[src/rtl/button_event_fsm.sv]
// Button event decoder: turns a debounced button level into press, release,
// long-press and auto-repeat pulses, plus a held level and a press counter.
module button_event_fsm #(
    parameter int unsigned LONG_COUNT   = 32'd50_000_000,
    parameter int unsigned REPEAT_COUNT = 32'd10_000_000
) (
    input  logic       CLK50M,
    input  logic       RST_N,
    input  logic       A,
    output logic       PRESS,
    output logic       RELEASE,
    output logic       LONG,
    output logic       REPEAT,
    output logic       HELD,
    output logic [7:0] EVENT_COUNT
);

    typedef enum logic [1:0] {
        IDLE,
        PRESSED,
        LONG_HELD
    } state_t;

    localparam logic [31:0] LONG_LAST   = 32'(LONG_COUNT - 1);
    localparam logic [31:0] REPEAT_LAST = 32'(REPEAT_COUNT - 1);

    state_t      state_q;
    logic [31:0] cnt_q;
    logic        press_q;
    logic        release_q;
    logic        long_q;
    logic        repeat_q;
    logic        held_q;
    logic [7:0]  event_count_q;

    // Releasing the button is tested first in every held state, so a release
    // always beats a coincident LONG or REPEAT terminal count.
    always_ff @(posedge CLK50M or negedge RST_N) begin
        if (!RST_N) begin
            state_q       <= IDLE;
            cnt_q         <= '0;
            press_q       <= 1'b0;
            release_q     <= 1'b0;
            long_q        <= 1'b0;
            repeat_q      <= 1'b0;
            held_q        <= 1'b0;
            event_count_q <= '0;
        end else begin
            press_q   <= 1'b0;
            release_q <= 1'b0;
            long_q    <= 1'b0;
            repeat_q  <= 1'b0;
            case (state_q)
                IDLE: begin
                    cnt_q <= '0;
                    if (A) begin
                        state_q       <= PRESSED;
                        press_q       <= 1'b1;
                        held_q        <= 1'b1;
                        event_count_q <= event_count_q + 8'd1;
                    end
                end
                PRESSED: begin
                    if (!A) begin
                        state_q   <= IDLE;
                        release_q <= 1'b1;
                        held_q    <= 1'b0;
                        cnt_q     <= '0;
                    end else if (cnt_q == LONG_LAST) begin
                        state_q <= LONG_HELD;
                        long_q  <= 1'b1;
                        cnt_q   <= '0;
                    end else begin
                        cnt_q <= cnt_q + 32'd1;
                    end
                end
                LONG_HELD: begin
                    if (!A) begin
                        state_q   <= IDLE;
                        release_q <= 1'b1;
                        held_q    <= 1'b0;
                        cnt_q     <= '0;
                    end else if (cnt_q == REPEAT_LAST) begin
                        repeat_q <= 1'b1;
                        cnt_q    <= '0;
                    end else begin
                        cnt_q <= cnt_q + 32'd1;
                    end
                end
                default: begin
                    state_q <= IDLE;
                    held_q  <= 1'b0;
                    cnt_q   <= '0;
                end
            endcase
        end
    end

    assign PRESS       = press_q;
    assign RELEASE     = release_q;
    assign LONG        = long_q;
    assign REPEAT      = repeat_q;
    assign HELD        = held_q;
    assign EVENT_COUNT = event_count_q;

endmodule

[config.mk]
export PLATFORM = ihp-sg13g2
export DESIGN_NAME = button_event_fsm
export DESIGN_NICKNAME = d
export VERILOG_FILES = /design/src/rtl/button_event_fsm.sv
export SDC_FILE = /design/constraint.sdc
export NUM_CORES = 1
export LEC_CHECK = 0
export ABC_AREA = 0
export BUFFER_PORTS_ARGS = -buffer_cell sg13g2_buf_2
export CAP_MARGIN = 30
export CELL_PAD_IN_SITES_DETAIL_PLACEMENT = 1
export CELL_PAD_IN_SITES_GLOBAL_PLACEMENT = 1
export CORE_MARGIN = 20
export CORE_UTILIZATION = 44
export CTS_BUF_LIST = sg13g2_buf_16
export DETAILED_ROUTE_END_ITERATION = 8
export PLACE_DENSITY = 0.83
export SLEW_MARGIN = 20
export SYNTH_ARGS = -nofsm -noshare
export SYNTH_HDL_FRONTEND = slang
export SYNTH_SLANG_ARGS = --single-unit
[constraint.sdc]
create_clock -name CLK50M -period 1.4 [get_ports CLK50M]
set_clock_uncertainty 0.05 [all_clocks]
set_input_delay 0.07 -clock CLK50M [delete_from_list [all_inputs] [get_ports CLK50M]]
set_output_delay 0.07 -clock CLK50M [all_outputs]
set_load 0.005 [all_outputs]
==> summary.md, run 1 <==
| Metric | Value |
|---|---|
| Worst R2R Setup Slack | `0.01 ns` |
| Global-route wire length before repair | `12100 microns` |
| Post-synth top area share | `56.4%` |
| Outcome | `completed` |
| Top-count cell post-synth | `dfrbpq_1` |
| Cts bufs inserted | `9` |
| Share of cells above drive strength 1 | `14.4%` |
| Final WL | `7800 microns` |
| Synth unique cells | `25` |
| TritonRoute pass-1 iters | `4` |
| Worst min path class | `in -> async` |
| Finished Cell Area | `5030 sq um` |
| Initial DRC count | `108` |
| Placeable Area | `8710 sq um` |
| Drt drc | `0` |
| DR WL/cell | `26.8 microns` |
| Area delta synth->final | `23.2%` |
| Post-synth top cells | `dfrbpq_1 (47), nor2_1 (28), xor2_1 (22), nor3_1 (18), nand4_1 (17)` |
| Max-fanout violation count | `0` |
| Reg2reg path depth | `6` |
| Grt Metal3 use | `8.46%` |
| GRT Max-Usage Layer | `Metal2` |
| Final hold violation count | `0` |
| CP delay by family, top | `simple AND/OR/NAND/NOR gates` |
| GRT Metal2 Usage | `16.3%` |
| Clock root buffer | `buf_16` |
| Synth warnings | `1` |
| Buf/Inv on CP | `1` |
| CP endpoint kind | `register` |
| Post-synthesis cell count | `219` |
| Vias | `1845` |
| Vias/cell | `6.34` |
| Largest area contributor in the netlist | `dfrbpq_1` |
| Max-Cap Viols | `0` |
| CP Data Required Time | `1.39 ns` |
| Gr ovfl total | `0` |
| Worst Path Arrival | `1.37 ns` |
| Pwr per Cell Area | `697 nW/um^2` |
| Reg2reg end | `cnt_q[10]$_DFF_PN0_` |
| Io pins | `16` |
| Slowest CP cell | `nand4_1` |
| Starting Density | `46.9%` |
| Clock transition at path regs | `0.02 ns` |
| Largest stage delay on the critical path | `0.23 ns` |
| Top cells by area, synth | `dfrbpq_1 (56%), xor2_1 (7.8%), xnor2_1 (5.3%)` |
| Fin crit period | `1.39 ns` |
| GP Congestion | `0.461` |
| Die ar. | `18600 sq um` |
| Largest net degree at the start of global routing | `9` |
| Worst VDD drop | `5.14 mV` |
| Register bit total from synthesis | `47` |
| GRT Total Usage | `5.95%` |
| Diode count | `0` |
| Fin crit share | `99.0%` |
| Slew HR | `84.3%` |
| Worst R2R Start | `cnt_q[25]$_DFF_PN0_` |
| Fin worst setup slack | `0.0143 ns` |
| Initial antenna violation count | `0` |
| H-tree Lvls | `3` |
| Register area share after synthesis | `56.4%` |
| Worst skew pair latency | `0.16 ns` |
| Setup violators final | `0` |
| Clock Path Buffers | `2` |
| Metal4 Use GR | `0%` |
| Number of global-route vias before repair | `1932` |
| Crit-path cells | `or4_1, nor4_1, nand4_1, buf_1, a21oi_1, nor3_1` |
| CP max FO | `4` |
| Total Power | `0.00351 W` |
| Post-Syn Area | `4090 sq um` |
| Die height | `136 microns` |
| CTS sink cnt | `47` |
| Critical path depth | `6` |
| Fin util | `57.8%` |
| Synthesized net count | `222` |
| Ys flop type | `dfrbpq_1` |
| Row cnt | `24` |
| WS Path Type | `reg -> reg` |
| Max-slew violations | `0` |
| Max Clk Rate | `722 MHz` |
| Width of the die | `136 microns` |
| Static leakage | `229 nW` |
| Worst-Margin Slew | `0.392 ns` |
| Post-DP Area | `4520 sq um` |
| Routed Antenna Nets | `0` |
| PortBufs | `15` |
| DP Worst Slack | `-0.0161 ns` |
| # placed instances | `273` |
| DP HPWL | `5560 microns` |
| Nets@finish | `295` |
| Mean Syn Cell Area | `18.7 sq um` |
| Tap cell count | `0` |
| CP startpoint kind | `register` |
| Post-Layout Cell Count | `291` |
| CTS tree | `built` |
[report_power, final]
| part | internal (W) | switching (W) |
|---|---|---|
| Sequential | 0.00194 | 0.0000566 |
| Clock | 0.000935 | 0.000397 |
| Combinational | 0.0000913 | 0.0000845 |
| Total | 0.00297 | 0.000538 |
[stage by stage]
stage | TNS, ns | hold WS, ns
after floorplan | 0 | 0.0727
after global placement | 0 | 0.204
after detailed placement | -0.0342 | 0.208
after CTS | 0 | 0.0391
after global routing | -0.641 | 0.0458
final | 0 | 0.0522
[placed cells by master (no fill, tap or decap), types with 6 or more instances in the layout]
cell type,n
and2_1,6
xor2_1,22
nand2_1,13
nor3_1,18
buf_16,9
nor2_1,28
nand3_1,13
dfrbpq_1,44
buf_1,40
buf_2,25
nand4_1,17
xnor2_1,15
inv_1,6
[worst max-delay path by stage]
stage	from	slack, ns	end
after floorplan	cnt_q[0]$_DFF_PN0_	0.02	cnt_q[12]$_DFF_PN0_
after global placement	cnt_q[5]$_DFF_PN0_	0.03	cnt_q[25]$_DFF_PN0_
after detailed placement	cnt_q[5]$_DFF_PN0_	-0.02	cnt_q[15]$_DFF_PN0_
after CTS	cnt_q[9]$_DFF_PN0_	0.002	cnt_q[15]$_DFF_PN0_
after global routing	cnt_q[25]$_DFF_PN0_	-0.08	cnt_q[12]$_DFF_PN0_
final	cnt_q[25]$_DFF_PN0_	0.01	cnt_q[10]$_DFF_PN0_
[sequential cells by signal, indices dropped and copies added, names as in the netlist]
name         cells
REPEAT           1
EVENT_COUNT      8
state_q          2
RELEASE          1
HELD             1
LONG             1
cnt_q           32
PRESS            1
[cell families (layout without fill, tap and decap cells)]
logic type | count (synthesis) | after routing | share of synthesized area (%)
XOR/XNOR | 37 | 37 | 13.1
buffers and inverters | 8 | 80 | 1.20
flip-flops | 47 | 47 | 56.4
AND/OR/NAND/NOR | 117 | 117 | 26.9
AO/OA/AOI/OAI | 10 | 10 | 2.44
[area by class of cell]
class	count	area, sq um
fillers	555	3680
flip-flops and latches	47	2310
multi-input cells	164	1770
repair buffers	65	517
clock buffers	9	408
inverters	5	27.2
clock inverters	1	5.44
[routing by layer]
layer	vias to the layer above	routed length, microns
Metal5	-	0
Metal2	868	4650
Metal3	21	3030
Metal1	956	-
Metal4	0	115
[timing repair]
item                       4_1_cts  5_1_grt
setup buffers                    1        7
gates resized for setup          0       11
hold buffers                     0        0
pin swaps                        3       10
setup endpoints to repair        4       24
(Power assumes the default switching activity.)
==> inputs of run 2 (changes only) <==
--- a/config.mk
+++ b/config.mk
@@ -10,6 +10,7 @@
 export CAP_MARGIN = 30
 export CELL_PAD_IN_SITES_DETAIL_PLACEMENT = 1
 export CELL_PAD_IN_SITES_GLOBAL_PLACEMENT = 1
+export CORE_ASPECT_RATIO = 2
 export CORE_MARGIN = 20
 export CORE_UTILIZATION = 44
 export CTS_BUF_LIST = sg13g2_buf_16
==> run 2 against run 1 <==
Non-clock buffer count is 10 lower. Flip-flop and latch count stayed put. Worst hold slack worse by 0.0044 ns. Sequential power hardly changed. Global-route usage is 0.23 points lower. Routed wire length is 4.1% lower. First-iteration DRC count is 68% lower. Highest routed layer unchanged. Critical path type unchanged. Critical endpoint is now cnt_q[29]$_DFF_PN0_. Sequential share of layout area is 0.35 points higher. Worst setup slack better by 0.027 ns.
==> summary.md, run 2 (synthesis gave the netlist of run 1 again) <==
| Metric | Value |
|---|---|
| Grt Metal3 use | `6.20%` |
| Gr ovfl total | `0` |
| Commonest non-fill, non-tap cell in the layout | `dfrbpq_1` |
| Vias | `1810` |
| Clock Path Buffers | `2` |
| Final WL | `7490 microns` |
| Post-Layout Cell Count | `281` |
| Tap cell count | `0` |
| Io pins | `16` |
| TritonRoute pass-1 iters | `4` |
| Placeable Area | `8950 sq um` |
| CTS tree | `built` |
| Largest net degree at the start of global routing | `9` |
| Max-slew violations | `0` |
| Pwr per Cell Area | `701 nW/um^2` |
| Initial antenna violation count | `0` |
| CP Data Required Time | `1.39 ns` |
| Width of the die | `108 microns` |
| Routed Antenna Nets | `0` |
| Finished Cell Area | `4990 sq um` |
| Post-DP Area | `4500 sq um` |
| Slew HR | `88.3%` |
| Metal4 Use GR | `0.308%` |
| H-tree Lvls | `3` |
| Worst-Margin Slew | `0.294 ns` |
| Clock transition at path regs | `0.02 ns` |
| CP max FO | `6` |
| Max-fanout violation count | `0` |
| GRT Total Usage | `5.72%` |
| Max-Cap Viols | `0` |
| Drt drc | `0` |
| Initial DRC count | `35` |
| Slowest CP cell | `nand4_1` |
| WS Path Type | `reg -> reg` |
| DR WL/cell | `26.6 microns` |
| CP startpoint kind | `register` |
| Vias/cell | `6.44` |
| Clock root buffer | `buf_16` |
| Diode count | `0` |
| Fin crit period | `1.36 ns` |
| DP HPWL | `5550 microns` |
| # placed instances | `267` |
| Starting Density | `45.6%` |
| Row cnt | `35` |
| Worst Path Arrival | `1.35 ns` |
| Most frequent cells in the layout | `dfrbpq_1 (45), buf_1 (33), nor2_1 (27), xor2_1 (22), buf_2 (20)` |
| Fin crit share | `97.1%` |
| GP Congestion | `0.478` |
| Worst min path class | `in -> reg` |
| Setup violators final | `0` |
| CP endpoint kind | `register` |
| Die ar. | `19100 sq um` |
| GRT Max-Usage Layer | `Metal2` |
| Max reg flops | `32` |
| Global-route wire length before repair | `11700 microns` |
| PortBufs | `15` |
| Static leakage | `246 nW` |
| Fin util | `55.7%` |
| Number of global-route vias before repair | `1834` |
| Worst skew pair latency | `0.16 ns` |
| Nets@finish | `285` |
| Max Clk Rate | `736 MHz` |
| Cts bufs inserted | `9` |
| Crit-path cells | `nand4_1, nor4_2, buf_2, buf_1, nand3_1, xor2_1, nor2_1` |
| Share of cells above drive strength 1 | `14.9%` |
| Outcome | `completed` |
| Worst VDD drop | `6.24 mV` |
| CTS sink cnt | `47` |
| Final hold violation count | `0` |
| Area delta synth->final | `22.2%` |
| Largest stage delay on the critical path | `0.25 ns` |
| GRT Metal2 Usage | `18.3%` |
| FILL cells | `585` |
| Die height | `176 microns` |
| Biggest register | `cnt_q` |
run 2: path summary, 6_finish.rpt:
path,slack (ns),endpoint,cells after the start,startpoint
max in group asynchronous,0.79,cnt_q[5]$_DFF_PN0_,3,RST_N
worst min-delay path,0.05,RELEASE$_DFF_PN0_,2,A
worst min register to register,0.23,EVENT_COUNT[7]$_DFFE_PN0P_,1,EVENT_COUNT[7]$_DFFE_PN0P_
worst max-delay path,0.04,cnt_q[29]$_DFF_PN0_,7,cnt_q[18]$_DFF_PN0_
min in group asynchronous,0.09,EVENT_COUNT[0]$_DFFE_PN0P_,1,RST_N
worst max register to register,0.04,cnt_q[29]$_DFF_PN0_,7,cnt_q[18]$_DFF_PN0_
run 2: area by class of cell:
cell class | instances | area, sq um | area share, %
flip-flops and latches | 47 | 2310 | 46.2
inverters | 5 | 27.2 | 0.545
multi-input cells | 164 | 1790 | 35.8
repair buffers | 55 | 459 | 9.20
clock buffers | 9 | 408 | 8.18
clock inverters | 1 | 5.44 | 0.109
run 2: critical path: cells and delay by family, from the launching register on:
| family | cells | cell delay, ns |
|---|---|---|
| simple gates | 4 | 0.60 |
| flops | 1 | 0.22 |
| buf+inv | 2 | 0.25 |
| xor+xnor | 1 | 0.12 |
run 2: report_power, final:
group / switching (W) / total, W / internal (W)
logic: 0.0000848 / 0.000175 / 0.0000902
clock network: 0.000388 / 0.00132 / 0.000935
registers: 0.0000572 / 0.00200 / 0.00194
total: 0.000530 / 0.00350 / 0.00297
run 2: layer usage:
metal   up-vias  wire length [microns]
Metal1      941                      -
Metal2      822                   4710
Metal3       47                   2440
Metal4        0                    333
Metal5        -                      0
run 2: metrics by stage:
stage | power (W) | TNS, ns | worst slack (ns) | hold WS, ns
2_1_floorplan | 0.00207 | 0 | 0.0163 | 0.0727
3_3_place_gp | 0.00218 | 0 | 0.0486 | 0.207
3_5_place_dp | 0.00219 | -0.0244 | -0.0130 | 0.219
4_1_cts | 0.00353 | 0 | 0.000911 | 0.0421
5_1_grt | 0.00360 | -0.160 | -0.0464 | 0.0542
6_report | 0.00350 | 0 | 0.0411 | 0.0478
run 2: timing repair:
item | in CTS | in global routing
endpoints found under the setup margin | 3 | 18
resized for setup | 2 | 9
cloned | 0 | 0
hold buffers | 0 | 0
pin swaps | 0 | 9
setup buffers | 0 | 4
==> inputs of run 3 (changes only) <==
--- a/config.mk
+++ b/config.mk
@@ -12,10 +12,10 @@
 export CELL_PAD_IN_SITES_GLOBAL_PLACEMENT = 1
 export CORE_ASPECT_RATIO = 2
 export CORE_MARGIN = 20
-export CORE_UTILIZATION = 44
+export CORE_UTILIZATION = 49
 export CTS_BUF_LIST = sg13g2_buf_16
 export DETAILED_ROUTE_END_ITERATION = 8
-export PLACE_DENSITY = 0.83
+export PLACE_DENSITY = 0.87
 export SLEW_MARGIN = 20
 export SYNTH_ARGS = -nofsm -noshare
 export SYNTH_HDL_FRONTEND = slang
==> constraint.sdc (replaced) <==
create_clock -name CLK50M -period 1.5 [get_ports CLK50M]
set_clock_uncertainty 0.05 [all_clocks]
set_input_delay 0.075 -clock CLK50M [delete_from_list [all_inputs] [get_ports CLK50M]]
set_output_delay 0.075 -clock CLK50M [all_outputs]
set_load 0.005 [all_outputs]
==> run 3 against run 2 <==
The run now ends with setup timing unresolved. Worst hold slack better by 0.018 ns. Critical path depth up 1. First-iteration DRC count increased to 4.0 times the previous value. Global-route usage increased by 1.5 points. Cell count fell by 1.4%. Routed wire length rose by 32%. Sequential share of layout area is 0.35 points higher. Largest power group unchanged. Worst setup slack worse by 0.061 ns.
==> summary.md, run 3 (synthesis gave the netlist of run 1 again) <==
| Metric | Value |
|---|---|
| Max Clk Rate | `658 MHz` |
| H-tree Lvls | `3` |
| Metal4 wire length | `1080 microns` |
| Worst hold slack | `0.0656 ns` |
| Clock transition at path regs | `0.02 ns` |
| PortBufs | `15` |
| Row cnt | `33` |
| Global-route wire length before repair | `13300 microns` |
| Outcome | `complete, but fails checks` |
| Clock root buffer | `buf_16` |
| Worst min path class | `in -> async` |
| Gr ovfl total | `0` |
| CP max FO | `5` |
| Most frequent cells in the layout | `dfrbpq_1 (47), nor2_1 (27), buf_1 (26), xor2_1 (22), buf_2 (21)` |
| Io pins | `16` |
| Metal2 WL | `5580 microns` |
| Initial antenna violation count | `0` |
| Max-slew violations | `0` |
| Fin worst setup slack | `-0.0202 ns` |
| Area delta synth->final | `21.0%` |
| Biggest register | `cnt_q` |
| Final hold violation count | `0` |
| Slew HR | `87.6%` |
| Number of global-route vias before repair | `1848` |
| Pwr per Cell Area | `670 nW/um^2` |
| Share of cells above drive strength 1 | `14.4%` |
| Max-fanout violation count | `0` |
| DP HPWL | `5900 microns` |
| Largest net degree at the start of global routing | `9` |
| Final WL | `9910 microns` |
| GRT Total Usage | `7.22%` |
| Worst skew pair latency | `0.16 ns` |
| Worst Path Arrival | `1.50 ns` |
| Vias/cell | `7.27` |
| Diode count | `0` |
| Die ar. | `17700 sq um` |
| Slowest CP cell | `dfrbpq_1` |
| Fin crit share | `101%` |
| Vias | `2015` |
| DR WL/cell | `35.8 microns` |
| Hold-fix buffer count after cts | `0` |
| TritonRoute pass-1 iters | `4` |
| CP Data Required Time | `1.47 ns` |
| Largest stage delay on the critical path | `0.22 ns` |
| Routed Metal3 length | `3240 microns` |
| Width of the die | `105 microns` |
| Buf/Inv on CP | `3` |
| Placeable Area | `8020 sq um` |
| Commonest non-fill, non-tap cell in the layout | `dfrbpq_1` |
| Drt drc | `0` |
| Initial DRC count | `140` |
| GP Congestion | `0.488` |
| Total Power | `0.00331 W` |
| # placed instances | `257` |
| CP delay by family, top | `simple AND/OR/NAND/NOR gates` |
| Nets@finish | `281` |
| CTS sink cnt | `47` |
| Max reg flops | `32` |
| Static leakage | `192 nW` |
| Failing checks | `setup timing` |
| Routed Antenna Nets | `0` |
| Worst-Margin Slew | `0.311 ns` |
| Worst VDD drop | `3.77 mV` |
| Setup violators final | `2` |
| CP endpoint kind | `register` |
| CP startpoint kind | `register` |
| Die height | `169 microns` |
| Crit-path cells | `nand4_1, buf_2, nor3_2, buf_2, buf_1, nand4_1, xor2_1, nor2_1` |
| Tap cell count | `0` |
| Cts bufs inserted | `9` |
| Starting Density | `50.9%` |
| Max-Cap Viols | `0` |
| CTS tree | `built` |
| Clock Path Buffers | `2` |
| Fin crit period | `1.52 ns` |
| Post-Layout Cell Count | `277` |
| WS Path Type | `reg -> reg` |
==> run 3: cell type report <==
cell class                 count  area (sq um)
sequential                    47          2300
clock buffer                   9           408
clock inverter                 1          5.44
timing repair buffer          51           446
inverter                       5          27.2
multi-input combinational    164          1760
fill                         496          3080
==> run 3: metal layers <==
layer   vias to the layer above  GRT usage (%)  share of wire [%]
Metal1                      924              -                  -
Metal2                      980           23.3                 56
Metal3                      111           7.70                 33
Metal4                        0              0                 11
Metal5                        -              0                  0
==> run 3: power by group <==
part | internal (W) | total [W] | switching, W
clock | 0.000873 | 0.00127 | 0.000393
sequential | 0.00181 | 0.00187 | 0.0000628
combinational | 0.0000842 | 0.000172 | 0.0000876
total | 0.00277 | 0.00331 | 0.000543
==> run 3: path summary, 6_finish.rpt <==
kind | end | slack, ns | start | cells past startpoint
setup / recovery | cnt_q[28]$_DFF_PN0_ | -0.02 | cnt_q[2]$_DFF_PN0_ | 8
hold / removal | EVENT_COUNT[1]$_DFFE_PN0P_ | 0.07 | RST_N | 1
setup reg to reg | cnt_q[28]$_DFF_PN0_ | -0.02 | cnt_q[2]$_DFF_PN0_ | 8
hold reg to reg | EVENT_COUNT[7]$_DFFE_PN0P_ | 0.23 | EVENT_COUNT[7]$_DFFE_PN0P_ | 1
max in group asynchronous | cnt_q[6]$_DFF_PN0_ | 0.87 | RST_N | 3
min in group CLK50M | RELEASE$_DFF_PN0_ | 0.07 | A | 2
==> run 3: what timing repair did <==
| action | in CTS | in global routing |
|---|---|---|
| pin swaps | 4 | 6 |
| resized for setup | 2 | 4 |
| setup buffers | 4 | 6 |
| endpoints found under the setup margin | 11 | 23 |
==> run 3: through the flow <==
stage               util, %  setup WS, ns  instance area (sq um)  setup TNS (ns)
floorplan                 -        0.0900                   4090               0
global placement       54.9      -0.00691                   4410        -0.00691
detailed placement     54.9       -0.0582                   4410          -0.195
CTS                    60.8       0.00818                   4880               0
global route           61.6        -0.114                   4950           -1.36
finish                 61.6       -0.0202                   4950         -0.0377
==> run 3: worst register-to-register path, stage delays in order, from the launching register on <==
cell and delay [ns]:
dfrbpq_1 0.22, nand4_1 0.21, buf_2 0.18, nor3_2 0.13, buf_2 0.12, buf_1 0.11, nand4_1 0.12, xor2_1 0.14
nor2_1 0.10
